File: config.mk
export PLATFORM = ihp-sg13g2
export DESIGN_NAME = crp16_io_bridge_flat
export DESIGN_NICKNAME = d
export VERILOG_FILES = /design/src/rtl/crp16_io_bridge_if.sv /design/src/rtl/crp16_io_bridge.sv /design/src/flat_wrapper.sv
export SDC_FILE = /design/constraint.sdc
export NUM_CORES = 1
export LEC_CHECK = 0
export BUFFER_PORTS_ARGS = -buffer_cell sg13g2_buf_2
export CAP_MARGIN = 20
export CELL_PAD_IN_SITES_DETAIL_PLACEMENT = 0
export CELL_PAD_IN_SITES_GLOBAL_PLACEMENT = 1
export CORE_UTILIZATION = 38
export DETAILED_ROUTE_END_ITERATION = 10
export GPL_ROUTABILITY_DRIVEN = 0
export GPL_TIMING_DRIVEN = 0
export PLACE_DENSITY_LB_ADDON = 0.3
export SLEW_MARGIN = 0
export SYNTH_ARGS = -nofsm -noshare
export SYNTH_HDL_FRONTEND = slang
export SYNTH_SLANG_ARGS = --single-unit
File: constraint.sdc
create_clock -name clock -period 4.2 [get_ports clock]
set_input_delay 0.63 -clock clock [delete_from_list [all_inputs] [get_ports clock]]
set_output_delay 0.63 -clock clock [all_outputs]
set_load 0.1 [all_outputs]
File: src/rtl/crp16_io_bridge_if.sv
// crp16_io_bridge_if: bus bundle between the CRP16 datapath port B, its RAM and the output FIFO consumer
//   cpu_addr/cpu_wdata/cpu_wren  datapath port-B request, cpu_rdata  read data back to the datapath
//   ram_addr/ram_wdata/ram_wren  forwarded RAM port-B request, ram_q  RAM asynchronous read data
//   out_data/out_valid           FIFO head word and non-empty flag, out_ready  consumer accept
//   master: the environment (datapath, RAM, consumer); slave: the bridge
interface crp16_io_bridge_if;
    logic [15:0] cpu_addr;
    logic [15:0] cpu_wdata;
    logic        cpu_wren;
    logic [15:0] cpu_rdata;
    logic [15:0] ram_addr;
    logic [15:0] ram_wdata;
    logic        ram_wren;
    logic [15:0] ram_q;
    logic [15:0] out_data;
    logic        out_valid;
    logic        out_ready;
    modport master (
        output cpu_addr, cpu_wdata, cpu_wren, ram_q, out_ready,
        input  cpu_rdata, ram_addr, ram_wdata, ram_wren, out_data, out_valid
    );
    modport slave (
        input  cpu_addr, cpu_wdata, cpu_wren, ram_q, out_ready,
        output cpu_rdata, ram_addr, ram_wdata, ram_wren, out_data, out_valid
    );
endinterface

File: src/rtl/crp16_io_bridge.sv
// crp16_io_bridge: splits datapath port B between RAM and a page of I/O registers (LED, switches, output FIFO, timer)
//   clock    system clock, rising edge
//   resetn   asynchronous active-low reset
//   bus      crp16_io_bridge_if.slave: CPU port, RAM port and FIFO output stream
//   sw_in    raw asynchronous switch inputs
//   led_out  LED register contents
// I/O register map (high address byte == IO_PAGE, low byte):
//   0 LED  1 SW  2 FIFO_DATA  3 FIFO_STAT  4 TIMER  5 TIMER_CMP  6 TIMER_FLAG  others read 0
module crp16_io_bridge #(
    parameter int         FIFO_DEPTH = 8,
    parameter logic [7:0] IO_PAGE    = 8'hFF
) (
    input  logic                clock,
    input  logic                resetn,
    crp16_io_bridge_if.slave    bus,
    input  logic [15:0]         sw_in,
    output logic [15:0]         led_out
);
    localparam int AW = (FIFO_DEPTH > 1) ? $clog2(FIFO_DEPTH) : 1;

    logic          hit;
    logic [7:0]    reg_off;
    logic          io_wr;
    logic          wr_led, wr_fifo, wr_stat, wr_timer, wr_cmp, wr_flag;
    logic [15:0]   led;
    logic [15:0]   sw_meta, sw_sync;
    logic [15:0]   timer, timer_cmp;
    logic          match;
    logic          overflow;
    logic [AW-1:0] rd_ptr, wr_ptr;
    logic [4:0]    count;
    logic [15:0]   mem [FIFO_DEPTH];
    logic          full, empty, pop, accept;
    logic [15:0]   io_rdata;

    // Decoding uses the whole low byte so offsets with cpu_addr[7:4] != 0 never match a register.
    assign hit      = bus.cpu_addr[15:8] == IO_PAGE;
    assign reg_off  = bus.cpu_addr[7:0];
    assign io_wr    = bus.cpu_wren & hit;
    assign wr_led   = io_wr && reg_off == 8'h00;
    assign wr_fifo  = io_wr && reg_off == 8'h02;
    assign wr_stat  = io_wr && reg_off == 8'h03;
    assign wr_timer = io_wr && reg_off == 8'h04;
    assign wr_cmp   = io_wr && reg_off == 8'h05;
    assign wr_flag  = io_wr && reg_off == 8'h06;

    assign bus.ram_addr  = bus.cpu_addr;
    assign bus.ram_wdata = bus.cpu_wdata;
    assign bus.ram_wren  = bus.cpu_wren & ~hit;

    assign full   = count == 5'(FIFO_DEPTH);
    assign empty  = count == 5'd0;
    assign pop    = ~empty & bus.out_ready;
    // A push at full is still taken when the head leaves in the same cycle.
    assign accept = wr_fifo & (~full | pop);

    assign bus.out_valid = ~empty;
    assign bus.out_data  = mem[rd_ptr];
    assign led_out       = led;

    always_comb begin
        io_rdata = 16'h0000;
        case (reg_off)
            8'h00:   io_rdata = led;
            8'h01:   io_rdata = sw_sync;
            8'h03:   io_rdata = {8'h00, count, overflow, empty, full};
            8'h04:   io_rdata = timer;
            8'h05:   io_rdata = timer_cmp;
            8'h06:   io_rdata = {15'h0000, match};
            default: io_rdata = 16'h0000;
        endcase
    end

    assign bus.cpu_rdata = hit ? io_rdata : bus.ram_q;

    always_ff @(posedge clock or negedge resetn) begin
        if (!resetn) begin
            led       <= 16'h0000;
            sw_meta   <= 16'h0000;
            sw_sync   <= 16'h0000;
            timer     <= 16'h0000;
            timer_cmp <= 16'h0000;
            match     <= 1'b0;
            overflow  <= 1'b0;
            rd_ptr    <= '0;
            wr_ptr    <= '0;
            count     <= 5'd0;
        end else begin
            if (wr_led)
                led <= bus.cpu_wdata;
            sw_meta <= sw_in;
            sw_sync <= sw_meta;
            timer   <= wr_timer ? bus.cpu_wdata : timer + 16'd1;
            if (wr_cmp)
                timer_cmp <= bus.cpu_wdata;
            // A compare hit outranks a clear written in the same cycle.
            match    <= (timer == timer_cmp) | (match & ~(wr_flag & bus.cpu_wdata[0]));
            overflow <= (wr_fifo & full & ~pop) | (overflow & ~wr_stat);
            if (accept)
                wr_ptr <= wr_ptr + AW'(1);
            if (pop)
                rd_ptr <= rd_ptr + AW'(1);
            count <= count + 5'(accept) - 5'(pop);
        end
    end

    // Storage is not reset; a held reset blocks writes so nothing lands behind a cleared pointer.
    always_ff @(posedge clock) begin
        if (accept && resetn)
            mem[wr_ptr] <= bus.cpu_wdata;
    end
endmodule

File: src/flat_wrapper.sv
// flat-port wrapper written by rule: the top's interface ports become plain ports
module crp16_io_bridge_flat 
#(
    parameter int         FIFO_DEPTH = 8,
    parameter logic [7:0] IO_PAGE    = 8'hFF
)
  (clock, resetn, sw_in, led_out, bus_cpu_addr, bus_cpu_wdata, bus_cpu_wren, bus_ram_q, bus_out_ready, bus_cpu_rdata, bus_ram_addr, bus_ram_wdata, bus_ram_wren, bus_out_data, bus_out_valid);
  crp16_io_bridge_if bus_i ();
  input  logic clock;
  input  logic resetn;
  input  logic [15:0] sw_in;
  output logic [15:0] led_out;
  input wire logic [$bits(bus_i.cpu_addr)-1:0] bus_cpu_addr;
  input wire logic [$bits(bus_i.cpu_wdata)-1:0] bus_cpu_wdata;
  input wire logic [$bits(bus_i.cpu_wren)-1:0] bus_cpu_wren;
  input wire logic [$bits(bus_i.ram_q)-1:0] bus_ram_q;
  input wire logic [$bits(bus_i.out_ready)-1:0] bus_out_ready;
  output wire logic [$bits(bus_i.cpu_rdata)-1:0] bus_cpu_rdata;
  output wire logic [$bits(bus_i.ram_addr)-1:0] bus_ram_addr;
  output wire logic [$bits(bus_i.ram_wdata)-1:0] bus_ram_wdata;
  output wire logic [$bits(bus_i.ram_wren)-1:0] bus_ram_wren;
  output wire logic [$bits(bus_i.out_data)-1:0] bus_out_data;
  output wire logic [$bits(bus_i.out_valid)-1:0] bus_out_valid;
  assign bus_i.cpu_addr = bus_cpu_addr;
  assign bus_i.cpu_wdata = bus_cpu_wdata;
  assign bus_i.cpu_wren = bus_cpu_wren;
  assign bus_i.ram_q = bus_ram_q;
  assign bus_i.out_ready = bus_out_ready;
  assign bus_cpu_rdata = bus_i.cpu_rdata;
  assign bus_ram_addr = bus_i.ram_addr;
  assign bus_ram_wdata = bus_i.ram_wdata;
  assign bus_ram_wren = bus_i.ram_wren;
  assign bus_out_data = bus_i.out_data;
  assign bus_out_valid = bus_i.out_valid;
  crp16_io_bridge #(.FIFO_DEPTH(FIFO_DEPTH), .IO_PAGE(IO_PAGE)) u_core (.clock(clock), .resetn(resetn), .bus(bus_i), .sw_in(sw_in), .led_out(led_out));
endmodule
After elaboration in Yosys (flattened, before gate mapping)
Memory sizes are Yosys's and may differ from the RTL's.
Cells that the tools add are included.
{"block": "word_totals", "n_memories": 1, "ff_bits": 93, "out_inout_bits": 82, "wordCells": 57, "input_bits": 68, "mem_bits_rw": 128}
{"block": "classes", "n_bitwise": 18, "addsub": 5, "muxes": 5, "n_eq_ne": 9, "reduce_logical": 9}
{"memory": "u_core.mem", "words": 8, "width": 16, "read_ports": 1, "rd_ports_with_merged_regs": 0, "write_ports": 1, "line": "crp16_io_bridge.sv:32", "source": "logic [15:0] mem [FIFO_DEPTH];"}
{"op": "$pmux W16 S6", "n": 1}
{"op": "$mux W16", "n": 2}
{"op": "$eq A8 B3 Y1 const B", "n": 3}
{"op": "$add A16 B1 Y16 const B", "n": 1}
{"op": "$eq A16 B16 Y1", "n": 1}
{"op": "$eq A8 B2 Y1 const B", "n": 2}
{"op": "$and A1 B1 Y1", "n": 9}
{"op": "$eq A8 B1 Y1 const B", "n": 1}
{"op": "$eq A8 B8 Y1 const B", "n": 1}
{"op": "$logic_not A8 Y1", "n": 1}
{"op": "$logic_and A1 B1 Y1", "n": 7}
{"op": "$add A3 B1 Y3 const B", "n": 2}
{"op": "$not A1 Y1", "n": 6}
{"op": "$add A5 B1 Y5", "n": 1}
{"op": "$eq A5 B4 Y1 const B", "n": 1}
{"op": "$logic_not A5 Y1", "n": 1}
{"op": "$sub A5 B1 Y5", "n": 1}
{"op": "$or A1 B1 Y1", "n": 3}
{"op": "$mux W1", "n": 2}

Longest topological paths before layout
Gate-level depths: netlist (run 1).
{"block": "depth", "word_depth": 8, "mapped_depth": 10, "depth_no_buf": 5}

Worst setup path after synthesis (run 1)
Ideal clock, no wire load.
{"block": "synth_timing", "path_type": "input port to output port", "from": "in bus_cpu_addr[2]", "to": "out bus_cpu_rdata[0]", "path_buffers": 3, "required_ps": 3570, "arrival_time_ps": 2041, "stages": 8, "path_slack_ps": 1529, "cell_sequence": "buf_8 > nor4_2 > buf_8 > and4_1 > buf_1 > and2_1 > a221oi_1 > a22oi_1"}
{"block": "synth_between", "elab_chain_cells": 3, "word_cells_on_any_way": 8, "classes_between": "5 x eq/ne; 2 x mux; 1 x reduce/logical"}
{"item": "from (decl)", "line": "flat_wrapper.sv:13", "source": "input wire logic [$bits(bus_i.cpu_addr)-1:0] bus_cpu_addr;"}
{"item": "$eq A8 B3 Y1, or another cell as far along", "line": "crp16_io_bridge.sv:63", "source": "case (reg_off)"}
{"item": "$pmux W16 S6 *", "line": "crp16_io_bridge.sv:63"}
{"item": "$mux W16 *", "line": "crp16_io_bridge.sv:74", "source": "assign bus.cpu_rdata = hit ? io_rdata : bus.ram_q;"}
{"item": "to (decl)", "line": "flat_wrapper.sv:18", "source": "output wire logic [$bits(bus_i.cpu_rdata)-1:0] bus_cpu_rdata;"}
Every way passes the cells marked *; elsewhere a longest branch is shown, timed or not.

Worst setup path in the final report (run 1)
{"block": "layout_timing", "from": "in bus_cpu_addr[0]", "to": "out bus_cpu_rdata[14]"}
Same word-level chain as after synthesis.

==> results of run 1 <==
[state kept, by name (all words and copies together), names as in the netlist]
register / count
u_core.sw_sync: 16
u_core.timer_cmp: 16
u_core.rd_ptr: 3
u_core.wr_ptr: 3
u_core.count: 5
u_core.led_out: 16
u_core.match: 1
u_core.overflow: 1
u_core.mem: 128
u_core.timer: 16
u_core.sw_meta: 16
[metal layers]
layer   global-route usage, %  vias to the layer above
Metal5                      0                        -
Metal3                   12.7                       49
Metal1                      -                     3739
Metal2                   18.6                     3208
Metal4                      0                        0
[metrics by stage]
stage	total power [mW]	cells
after detailed placement	3.16	1159
after global routing	4.92	1193
after global placement	3.15	1096
after CTS	4.83	1193
after floorplan	3.07	951
final	4.81	1193
[cell families (layout without fill, tap and decap cells)]
family                    after synthesis  count (layout)  synth area share, %
and+or+nand+nor                       141             141                 7.09
AOI/OAI and AO/OA                      69              69                 3.63
buffers and inverters                 126             368                 6.70
DFF                                   221             221                 55.4
xor gates and xnor gates               42              42                 3.12
other                                   1             128               0.0371
muxes                                 224             224                 24.1
[worst max-delay path by stage]
stage               cells after the start  slack [ns]           endpoint
finish                                 10        1.34  bus_cpu_rdata[14]
detailed placement                      9        1.29  bus_cpu_rdata[13]
global route                            9        1.15  bus_cpu_rdata[13]
CTS                                     9        1.29  bus_cpu_rdata[13]
floorplan                               8        1.53   bus_cpu_rdata[0]
global placement                        6        1.28  u_core.mem[2][11]
[cell usage in the layout, fill, tap and decap left out, drive strengths merged]
master,n
a21o,7
a21oi,10
a221oi,6
a22oi,15
and2,14
and3,2
and4,3
buf,358
dfrbpq,221
inv,10
mux2,192
mux4,32
nand2,38
nand2b,4
nand3,25
nand3b,1
nand4,14
nor2,16
nor2b,1
nor3,7
nor4,12
o21ai,31
or2,1
or3,1
or4,2
tiehi,128
xnor2,11
xor2,31
[layout make-up]
type                            count  area (µm²)
Inverter                           10        54.4
Fill cell                        2854       26900
Buffer                            116        1260
Multi-Input combinational cell    476        7410
Tie cell                          128         929
Sequential cell                   221       10800
Timing Repair Buffer              208        1770
Clock buffer                       34        1410
[critical path, delay by kind of cell]
kind	cells	cell delay [ns]
buf+inv	5	0.84
simple gates	2	0.41
compound gates	2	0.21
mux	1	0.13
[where the power goes]
| part | internal [mW] | total (mW) | switching, mW |
|---|---|---|---|
| Combinational | 0.0696 | 0.259 | 0.189 |
| Clock | 1.07 | 1.67 | 0.599 |
| Sequential | 2.87 | 2.88 | 0.00783 |
==> summary.md, run 1 <==
STA
* 1.34 ns — least setup slack across all paths after layout
* 0.0101 ns — post-route clock skew
* 0.192 ns — WHS
* 0 — number of max-fanout violations in the final report
* 0 — final hold vios
* 68.2% — post-route fraction of the period consumed by the critical path
* 349 MHz — f_max
* 0.502 ns — slew at the pin closest to its max-slew limit
* 2.86 ns — minimum clock period after layout
* 0 — total setup violations reported at the end of the flow
* 80.0% — worst rel slew slack
* no — setup repair after global routing missed its margin
* 0 ns — Fin Setup TNS
* 0 — total count of max-transition violations in the final report

Worst setup path
* 3.57 ns — Required @ worst endpoint
* 2.23 ns — arrival time worst endpoint
* input pin — nature of the critical path startpoint
* 11 — r2r worst-path depth
* in2out — category of the most critical setup path
* u_core.mem[3][9] — Crit Reg-Reg Endpoint
* 2.16 ns — R2R setup slack
* 8 — biggest fanout along the worst timing path
* sg13g2_nor4_2 — CP max-delay cell
* u_core.count[2] — startpoint of the worst-slack reg-to-reg timing path
* output port — kind of end point of the critical path
* sg13g2_buf_1 — cell with the most instances on the worst path
* buf_4 > buf_1 > nor4_2 > buf_1 > buf_1 > nand2_1 > a21o_1 > o21ai_1 > mux2_1 > buf_2 — chain of cells forming the critical path
* 0.32 ns — crit-path max cell delay
* bus_cpu_addr[0] — Crit. Startpoint

Placed design
* 31,100 µm — half-perimeter wire length of the detailed placement result
* 22,200 µm² — placement-stage cell area
* 145 — # port buffers
* 1.29 ns — worst slack at placement

CTS
* 3 — buffer depth of the longest clock path
* 33 — number of clock buffers inserted by TritonCTS
* 221 — sink count of the clock tree
* 0 — Post CTS Setup Buffer Count
* sg13g2_buf_8 — cell at the root of the clock tree
* built — TritonCTS clock tree
* 0 — post-cts repair resize count
* 0 — number of hold-repair buffers added at the cts stage
* 0.03 ns — clock edge transition at the registers on the reported setup and hold paths
* 0.31 ns — Worst-Skew Late Latency
* 2 — depth of the CTS H-tree

Synth
* sg13g2_dfrbpq_1 (221), sg13g2_mux2_1 (192), sg13g2_buf_1 (87) — Synth top cells by count
* 23.7 µm² — synthesized area per cell
* 34 — number of distinct library cells after synthesis
* sg13g2_dfrbpq_1 — Most used DFF post-synth
* 55.4% — part of the Yosys area used for sequential elements
* 824 — synthesized instance count
* sg13g2_dfrbpq_1 — most instantiated library cell after synthesis
* sg13g2_dfrbpq_1 — area leader, netlist
* 1 — yosys warns
* sg13g2_dfrbpq_1 (55%), sg13g2_mux2_1 (18%), sg13g2_mux4_1 (6.2%) — cell types with the largest area share after synthesis
* 55.4% — share of Yosys cell area claimed by the top area cell type
* 221 — flops & latches, synth
* 19,600 µm² — Post-Syn Area

Floorplan
* 262 µm — width of the die
* 150 — # IOs
* 68,600 µm² — Die Footprint
* 262 µm — Die Y
* 59 — cell row count
* 50,500 µm² — placeable core region
* 38.7% — effective utilization at floorplan
* 0 — Tap Cells

Finish
* 46.8% — post-layout util
* 1,262 — Layout Nets
* 23,700 µm² — Finished Cell Area
* 0 — antenna cells
* 18.4% — fraction of final layout cells sized beyond drive strength 1
* 21.0% — signed area change from the synthesized netlist to the final layout

Drt
* 4 — count of TritonRoute iterations in the first routing pass
* 18,400 µm — Metal3 wire length
* 274 — Iteration-0 DRC Markers
* 241 µm — Detail Route Metal4 WL
* 33.8 µm — average wire per cell in the routed design
* 6,996 — total vias in the final route
* 0 — number of remaining DRC errors
* 40,300 µm — DRT Wirelength
* 0 — Post-DRT Antenna Nets
* 21,700 µm — sum of routed wire segments on Metal2
* 5.86 — via/cell ratio
* Metal4 — DR top layer

GRT
* 7,760 — number of global-route vias before repair
* 7.68% — combined global-route utilization of all metal layers
* 0 — remaining global-route overflow
* 9 — maximum number of pins on one net before global-route repair
* 60,100 µm — first-pass GRT wire length
* 0 — number of antenna violations at the first check in global routing

Min path
* u_core.sw_meta[11] — worst min-delay path startpoint
* u_core.sw_sync[11] — Worst Hold End
* reg2reg — Hold Path Class
* 0 — number of cells on the worst hold path

Power
* 3.29 mV — maximum vdd ir drop
* 1830 nW — leakage dissipation
* 203 nW/µm² — Pwr per Cell Area

Outcome
* complete, no violations — run status

Job
* 0 — max-cap check violation count

No activity file was read; power rests on OpenSTA's default activity.
==> inputs of run 2 (changes only) <==
Settings changed: ABC_AREA from default to 1.
Clock period 4.2 ns to 2.8 ns, I/O delays scaled along.
==> run 2 against run 1 <==
Against the previous run:
- flip-flop and latch count did not move
- global-route usage rose by 1.9 points
- die area fell by 3.7%
- synthesized cell count rose by 35%
- combinational power rose to 6.9 times the previous value
- clock skew fell by 0.0023 ns
- worst hold slack barely moved
- worst setup slack got worse by 1.2 ns
- clock power rose by 50%
- design area fell by 2.6%
- core utilization rose by 0.69 points
- critical endpoint is now bus_out_data[3]
- largest cell class unchanged
- largest power group unchanged
- highest routed layer is now Metal5
==> summary.md, run 2 <==
Drt
* 5.93 — via/cell ratio
* 0 — number of remaining DRC errors
* 5 — count of TritonRoute iterations in the first routing pass
* 8,955 — total vias in the final route
* 1280 µm — Detail Route Metal4 WL
* 32.5 µm — average wire per cell in the routed design
* 25,800 µm — sum of routed wire segments on Metal2
* 0 — Post-DRT Antenna Nets
* 496 — Iteration-0 DRC Markers
* Metal5 — DR top layer
* 21,900 µm — Metal3 wire length
* 49,000 µm — DRT Wirelength

Synth
* sg13g2_dfrbpq_1 — area leader, netlist
* 32 — number of distinct library cells after synthesis
* sg13g2_dfrbpq_1 — most instantiated library cell after synthesis
* sg13g2_dfrbpq_1 (58%), sg13g2_o21ai_1 (9.4%), sg13g2_nand2_1 (7.9%) — cell types with the largest area share after synthesis
* sg13g2_dfrbpq_1 (221), sg13g2_nand2_1 (205), sg13g2_o21ai_1 (194) — Synth top cells by count
* 16.8 µm² — synthesized area per cell
* 57.8% — part of the Yosys area used for sequential elements
* 1 — yosys warns
* 57.8% — share of Yosys cell area claimed by the top area cell type
* sg13g2_dfrbpq_1 — Most used DFF post-synth
* 18,700 µm² — Post-Syn Area
* 221 — flops & latches, synth
* 1,111 — synthesized instance count

STA
* 0 ns — Fin Setup TNS
* 95.0% — post-route fraction of the period consumed by the critical path
* 2.66 ns — minimum clock period after layout
* 0 — final hold vios
* 87.6% — worst rel slew slack
* 0 — total setup violations reported at the end of the flow
* 0.310 ns — slew at the pin closest to its max-slew limit
* 0.00779 ns — post-route clock skew
* 376 MHz — f_max
* no — setup repair after global routing missed its margin
* 0 — number of max-fanout violations in the final report
* 0.139 ns — least setup slack across all paths after layout
* 0 — total count of max-transition violations in the final report

CTS
* 221 — sink count of the clock tree
* built — TritonCTS clock tree
* sg13g2_buf_8 — cell at the root of the clock tree
* 0.31 ns — Worst-Skew Late Latency
* 2 — depth of the CTS H-tree
* 33 — number of clock buffers inserted by TritonCTS
* 0 — Post CTS Setup Buffer Count
* 0 — number of hold-repair buffers added at the cts stage
* 3 — buffer depth of the longest clock path
* 0.03 ns — clock edge transition at the registers on the reported setup and hold paths

Finish
* 15.7% — fraction of final layout cells sized beyond drive strength 1
* 1,579 — Layout Nets
* 23.2% — signed area change from the synthesized netlist to the final layout
* 2,922 — layout filler cell count
* 128 — number of flip-flops under the largest register name
* sg13g2_dfrbpq_1 (221), sg13g2_nand2_1 (204), sg13g2_o21ai_1 (194) — top library cells by usage in the layout, fill and taps aside
* 10,800 µm² — sequential standard cell area
* 0 — antenna cells
* u_core.mem — register containing the most flip-flops in the final layout
* 6520 µm² — area of the multi-input gates
* sg13g2_dfrbpq_1 — commonest non-fill, non-tap cell in the layout

Min path
* reg2reg — Hold Path Class

Floorplan
* 66,000 µm² — Die Footprint
* 257 µm — width of the die
* 38.6% — effective utilization at floorplan
* 48,500 µm² — placeable core region
* 58 — cell row count
* 0 — Tap Cells
* 150 — # IOs
* 257 µm — Die Y

GRT
* 9,206 — number of global-route vias before repair
* 70,900 µm — first-pass GRT wire length
* 0 — number of antenna violations at the first check in global routing
* 9.62% — combined global-route utilization of all metal layers
* 9 — maximum number of pins on one net before global-route repair
* 0 — remaining global-route overflow

Worst setup path
* u_core.rd_ptr[0] — Crit. Startpoint
* 8 — biggest fanout along the worst timing path
* 10 — r2r worst-path depth
* bus_out_data[3] — Worst Setup EP
* 2.24 ns — arrival time worst endpoint
* register — nature of the critical path startpoint
* output port — kind of end point of the critical path
* u_core.timer[0] — startpoint of the worst-slack reg-to-reg timing path
* reg2out — category of the most critical setup path
* 0.99 ns — R2R setup slack
* 2.38 ns — Required @ worst endpoint
* u_core.timer[15] — Crit Reg-Reg Endpoint

Power
* 1700 nW — leakage dissipation
* 379 nW/µm² — Pwr per Cell Area
* 7.28 mV — maximum vdd ir drop

Placed design
* 39,400 µm — half-perimeter wire length of the detailed placement result
* 0.147 ns — worst slack at placement
* 149 — # port buffers

Outcome
* complete, no violations — run status

Job
* 0 — max-cap check violation count

## run 2: cell count changes in the layout (fill, tap and decap cells not counted), sizes merged, moves of 32 or more
| cell | before | now |
|---|---|---|
| mux2 | 192 | 10 |
| mux4 | 32 | 0 |
| inv | 10 | 87 |
| a21oi | 10 | 46 |
| o21ai | 31 | 194 |
| nand2 | 38 | 215 |
## run 2: cells by family (layout without fill, tap and decap cells)
family / count (synthesis) / count (layout) / share of synthesized area (%)
buffers and inverters: 196 / 468 / 7.28
AO/OA/AOI/OAI: 320 / 320 / 17.0
AND/OR/NAND/NOR: 335 / 335 / 14.7
flip-flops: 221 / 221 / 57.8
XOR/XNOR: 28 / 28 / 2.17
other: 1 / 128 / 0.0388
multiplexers: 10 / 10 / 0.969
## run 2: routing by layer
metal	vias up	track usage [%]
Metal1	4575	-
Metal2	4212	23.4
Metal3	165	15.6
Metal4	3	0.282
Metal5	-	0
## run 2: worst max-delay path, stage by stage, from the launching register on
cell	delay (ns)
sg13g2_dfrbpq_1	0.16
sg13g2_buf_1	0.09
sg13g2_buf_1	0.10
sg13g2_buf_2	0.15
sg13g2_inv_1	0.16
sg13g2_buf_1	0.25
sg13g2_buf_1	0.18
sg13g2_buf_1	0.25
sg13g2_o21ai_1	0.21
sg13g2_a22oi_1	0.14
sg13g2_buf_2	0.24
## run 2: worst min path at each step
stage                     depth (start not counted)  slack (ns)               start                  to
final                                             0        0.19   u_core.sw_meta[4]   u_core.sw_sync[4]
after global placement                            0        0.18  u_core.sw_meta[14]  u_core.sw_sync[14]
after CTS                                         1        0.18            sw_in[0]   u_core.sw_meta[0]
after detailed placement                          0        0.18  u_core.sw_meta[15]  u_core.sw_sync[15]
after global routing                              1        0.16            sw_in[0]   u_core.sw_meta[0]
after floorplan                                   0        0.18   u_core.sw_meta[0]   u_core.sw_sync[0]
## run 2: power breakdown
group | switching (mW) | internal (mW) | total [mW]
Combinational | 1.36 | 0.421 | 1.79
Clock | 0.911 | 1.60 | 2.51
Sequential | 0.0528 | 4.38 | 4.43
## run 2: timing repair
item	CTS	global route
hold endpoints to repair	0	0
endpoints found under the setup margin	0	8
gates resized for setup	0	2
## run 2: layout make-up
cell class                 instances  area share (%)
sequential                       221            47.0
timing repair buffer             238            8.67
clock buffer                      34            6.12
buffer                           109            3.78
inverter                          87            2.13
multi-input combinational        693            28.3
tie                              128            4.03
## run 2: through the flow
step                      hold slack [ns]  area [µm²]  util [%]  power (mW)  instances
after detailed placement            0.184       21600      44.6        6.24       1476
after floorplan                     0.184       19600         -        5.63       1238
after global placement              0.184       21000      43.3        6.15       1387
after global routing                0.160       23100      47.5        8.98       1510
final                               0.192       23100      47.5        8.73       1510
after CTS                           0.177       23000      47.5        8.74       1510
==> inputs of run 3 (changes only) <==
Settings changed: PLACE_DENSITY from default to 0.75, PLACE_DENSITY_LB_ADDON 0.3 to default.
==> run 3 against run 2 <==
Against the previous run:
- non-clock buffer count stayed put
- sequential share of layout area stayed put
- critical path depth is 1 higher
- first-iteration DRC count is 2.4% higher
- clock-buffer cell count stayed put
- cell count stayed put
- design area stayed put
- worst setup slack better by 0.075 ns
- core utilization stayed put
- via count is 1.0% higher
- die area stayed put
- critical path type is now in2out
- critical endpoint is now bus_cpu_rdata[12]
- largest cell class unchanged
==> summary.md, run 3 (same netlist as run 2, synthesis figures left out) <==
Outcome
* complete, no violations — run status

Power
* 1700 nW — leakage dissipation
* 8.72 mW — Final Power
* 25.8 mV — maximum vdd ir drop
* 378 nW/µm² — Pwr per Cell Area

GRT
* 9,180 — number of global-route vias before repair
* 0 — number of antenna violations at the first check in global routing
* 9 — maximum number of pins on one net before global-route repair
* 9.52% — combined global-route utilization of all metal layers
* 0 — remaining global-route overflow
* 70,500 µm — first-pass GRT wire length

Floorplan
* 58 — cell row count
* 257 µm — width of the die
* 150 — # IOs
* 257 µm — Die Y
* 0 — Tap Cells
* 66,000 µm² — Die Footprint
* 48,500 µm² — placeable core region
* 38.6% — effective utilization at floorplan

Min path
* 0 — number of cells on the worst hold path
* reg2reg — Hold Path Class
* u_core.sw_meta[11] — worst min-delay path startpoint
* u_core.sw_sync[11] — Worst Hold End

STA
* 0.214 ns — least setup slack across all paths after layout
* 0.00505 ns — post-route clock skew
* 0 — total setup violations reported at the end of the flow
* 0.338 ns — slew at the pin closest to its max-slew limit
* 0 ns — Fin Setup TNS
* 92.3% — post-route fraction of the period consumed by the critical path
* no — setup repair after global routing missed its margin
* 0 — number of max-fanout violations in the final report
* 0 — final hold vios
* 387 MHz — f_max
* 2.59 ns — minimum clock period after layout
* 0 — total count of max-transition violations in the final report
* 86.5% — worst rel slew slack

Finish
* 23.2% — signed area change from the synthesized netlist to the final layout
* 47.5% — post-layout util
* u_core.mem — register containing the most flip-flops in the final layout
* 1,579 — Layout Nets
* sg13g2_dfrbpq_1 (221), sg13g2_nand2_1 (204), sg13g2_o21ai_1 (194) — top library cells by usage in the layout, fill and taps aside
* sg13g2_dfrbpq_1 — commonest non-fill, non-tap cell in the layout
* 0 — antenna cells
* 128 — number of flip-flops under the largest register name
* 2,908 — layout filler cell count
* 1,510 — Non-Filler Instances
* 15.7% — fraction of final layout cells sized beyond drive strength 1

CTS
* 33 — number of clock buffers inserted by TritonCTS
* 2 — depth of the CTS H-tree
* built — TritonCTS clock tree
* 0.30 ns — Worst-Skew Late Latency
* 0 — number of hold-repair buffers added at the cts stage
* 0 — Post CTS Setup Buffer Count
* 221 — sink count of the clock tree
* sg13g2_buf_8 — cell at the root of the clock tree
* 3 — buffer depth of the longest clock path
* 0.03 ns — clock edge transition at the registers on the reported setup and hold paths

Placed design
* 0.158 ns — worst slack at placement
* 149 — # port buffers
* 1,476 — placed instance count
* 38,900 µm — half-perimeter wire length of the detailed placement result

Drt
* 0 — number of remaining DRC errors
* 5 — count of TritonRoute iterations in the first routing pass
* 5.99 — via/cell ratio
* 48,200 µm — DRT Wirelength
* 31.9 µm — average wire per cell in the routed design
* 508 — Iteration-0 DRC Markers
* 9,045 — total vias in the final route
* 0 — Post-DRT Antenna Nets

Job
* 0 — max-cap check violation count

Worst setup path
* 0.94 ns — R2R setup slack
* u_core.timer[0] — startpoint of the worst-slack reg-to-reg timing path
* 10 — r2r worst-path depth
* 2.17 ns — arrival time worst endpoint
* 2.38 ns — Required @ worst endpoint
* input pin — nature of the critical path startpoint
* in2out — category of the most critical setup path
* u_core.timer[15] — Crit Reg-Reg Endpoint
* output port — kind of end point of the critical path
* 8 — biggest fanout along the worst timing path

## run 3: stage by stage
step	hold slack, ns	cell area, µm²
floorplan	0.184	19600
detailed placement	0.184	21600
finish	0.189	23100
global route	0.163	23100
global placement	0.185	21000
CTS	0.181	23000
## run 3: worst max-delay path by stage
stage,from,end,slack (ns),cells past startpoint
2_1_floorplan,bus_cpu_addr[4],bus_cpu_rdata[7],0.41,9
3_3_place_gp,bus_cpu_addr[4],bus_cpu_rdata[7],0.16,11
3_5_place_dp,bus_cpu_addr[4],bus_cpu_rdata[4],0.16,12
4_1_cts,u_core.rd_ptr[0],bus_out_data[14],0.1,11
5_1_grt,bus_cpu_addr[4],bus_cpu_rdata[12],0.03,11
6_report,bus_cpu_addr[4],bus_cpu_rdata[12],0.21,11
## run 3: routing by layer
metal,share of wire [%],up-vias,routed length [µm],GRT usage [%]
Metal1,-,4574,-,-
Metal2,52,4267,25200,23.3
Metal3,45,202,21500,15.4
Metal4,3.0,2,1470,0.0525
Metal5,0.0062,-,3,0
## run 3: layout make-up
class	instances	area (µm²)	area share [%]
Inverter	87	492	2.13
Sequential cell	221	10800	47.0
Buffer	109	871	3.78
Timing Repair Buffer	238	2000	8.67
Multi-Input combinational cell	693	6520	28.3
Clock buffer	34	1410	6.12
Tie cell	128	929	4.03
## run 3: report_power, final
group / total [mW] / internal (mW) / switching (mW)
logic: 1.78 / 0.422 / 1.36
registers: 4.43 / 4.38 / 0.0511
clock network: 2.51 / 1.60 / 0.909
## run 3: repair_timing
| action | 4_1_cts | 5_1_grt |
|---|---|---|
| gates resized for setup | 0 | 2 |
| setup endpoints to repair | 0 | 9 |
| endpoints found under the hold margin | 0 | 0 |
## run 3: worst max-delay path, cell delays in order
cell and delay, ns:
sg13g2_buf_2 0.06, sg13g2_nor4_1 0.20, sg13g2_inv_1 0.06, sg13g2_nor3_1 0.16, sg13g2_and2_1 0.13, sg13g2_buf_1 0.18, sg13g2_buf_1 0.19, sg13g2_buf_1 0.23
sg13g2_a221oi_1 0.18, sg13g2_a22oi_1 0.10, sg13g2_buf_2 0.23
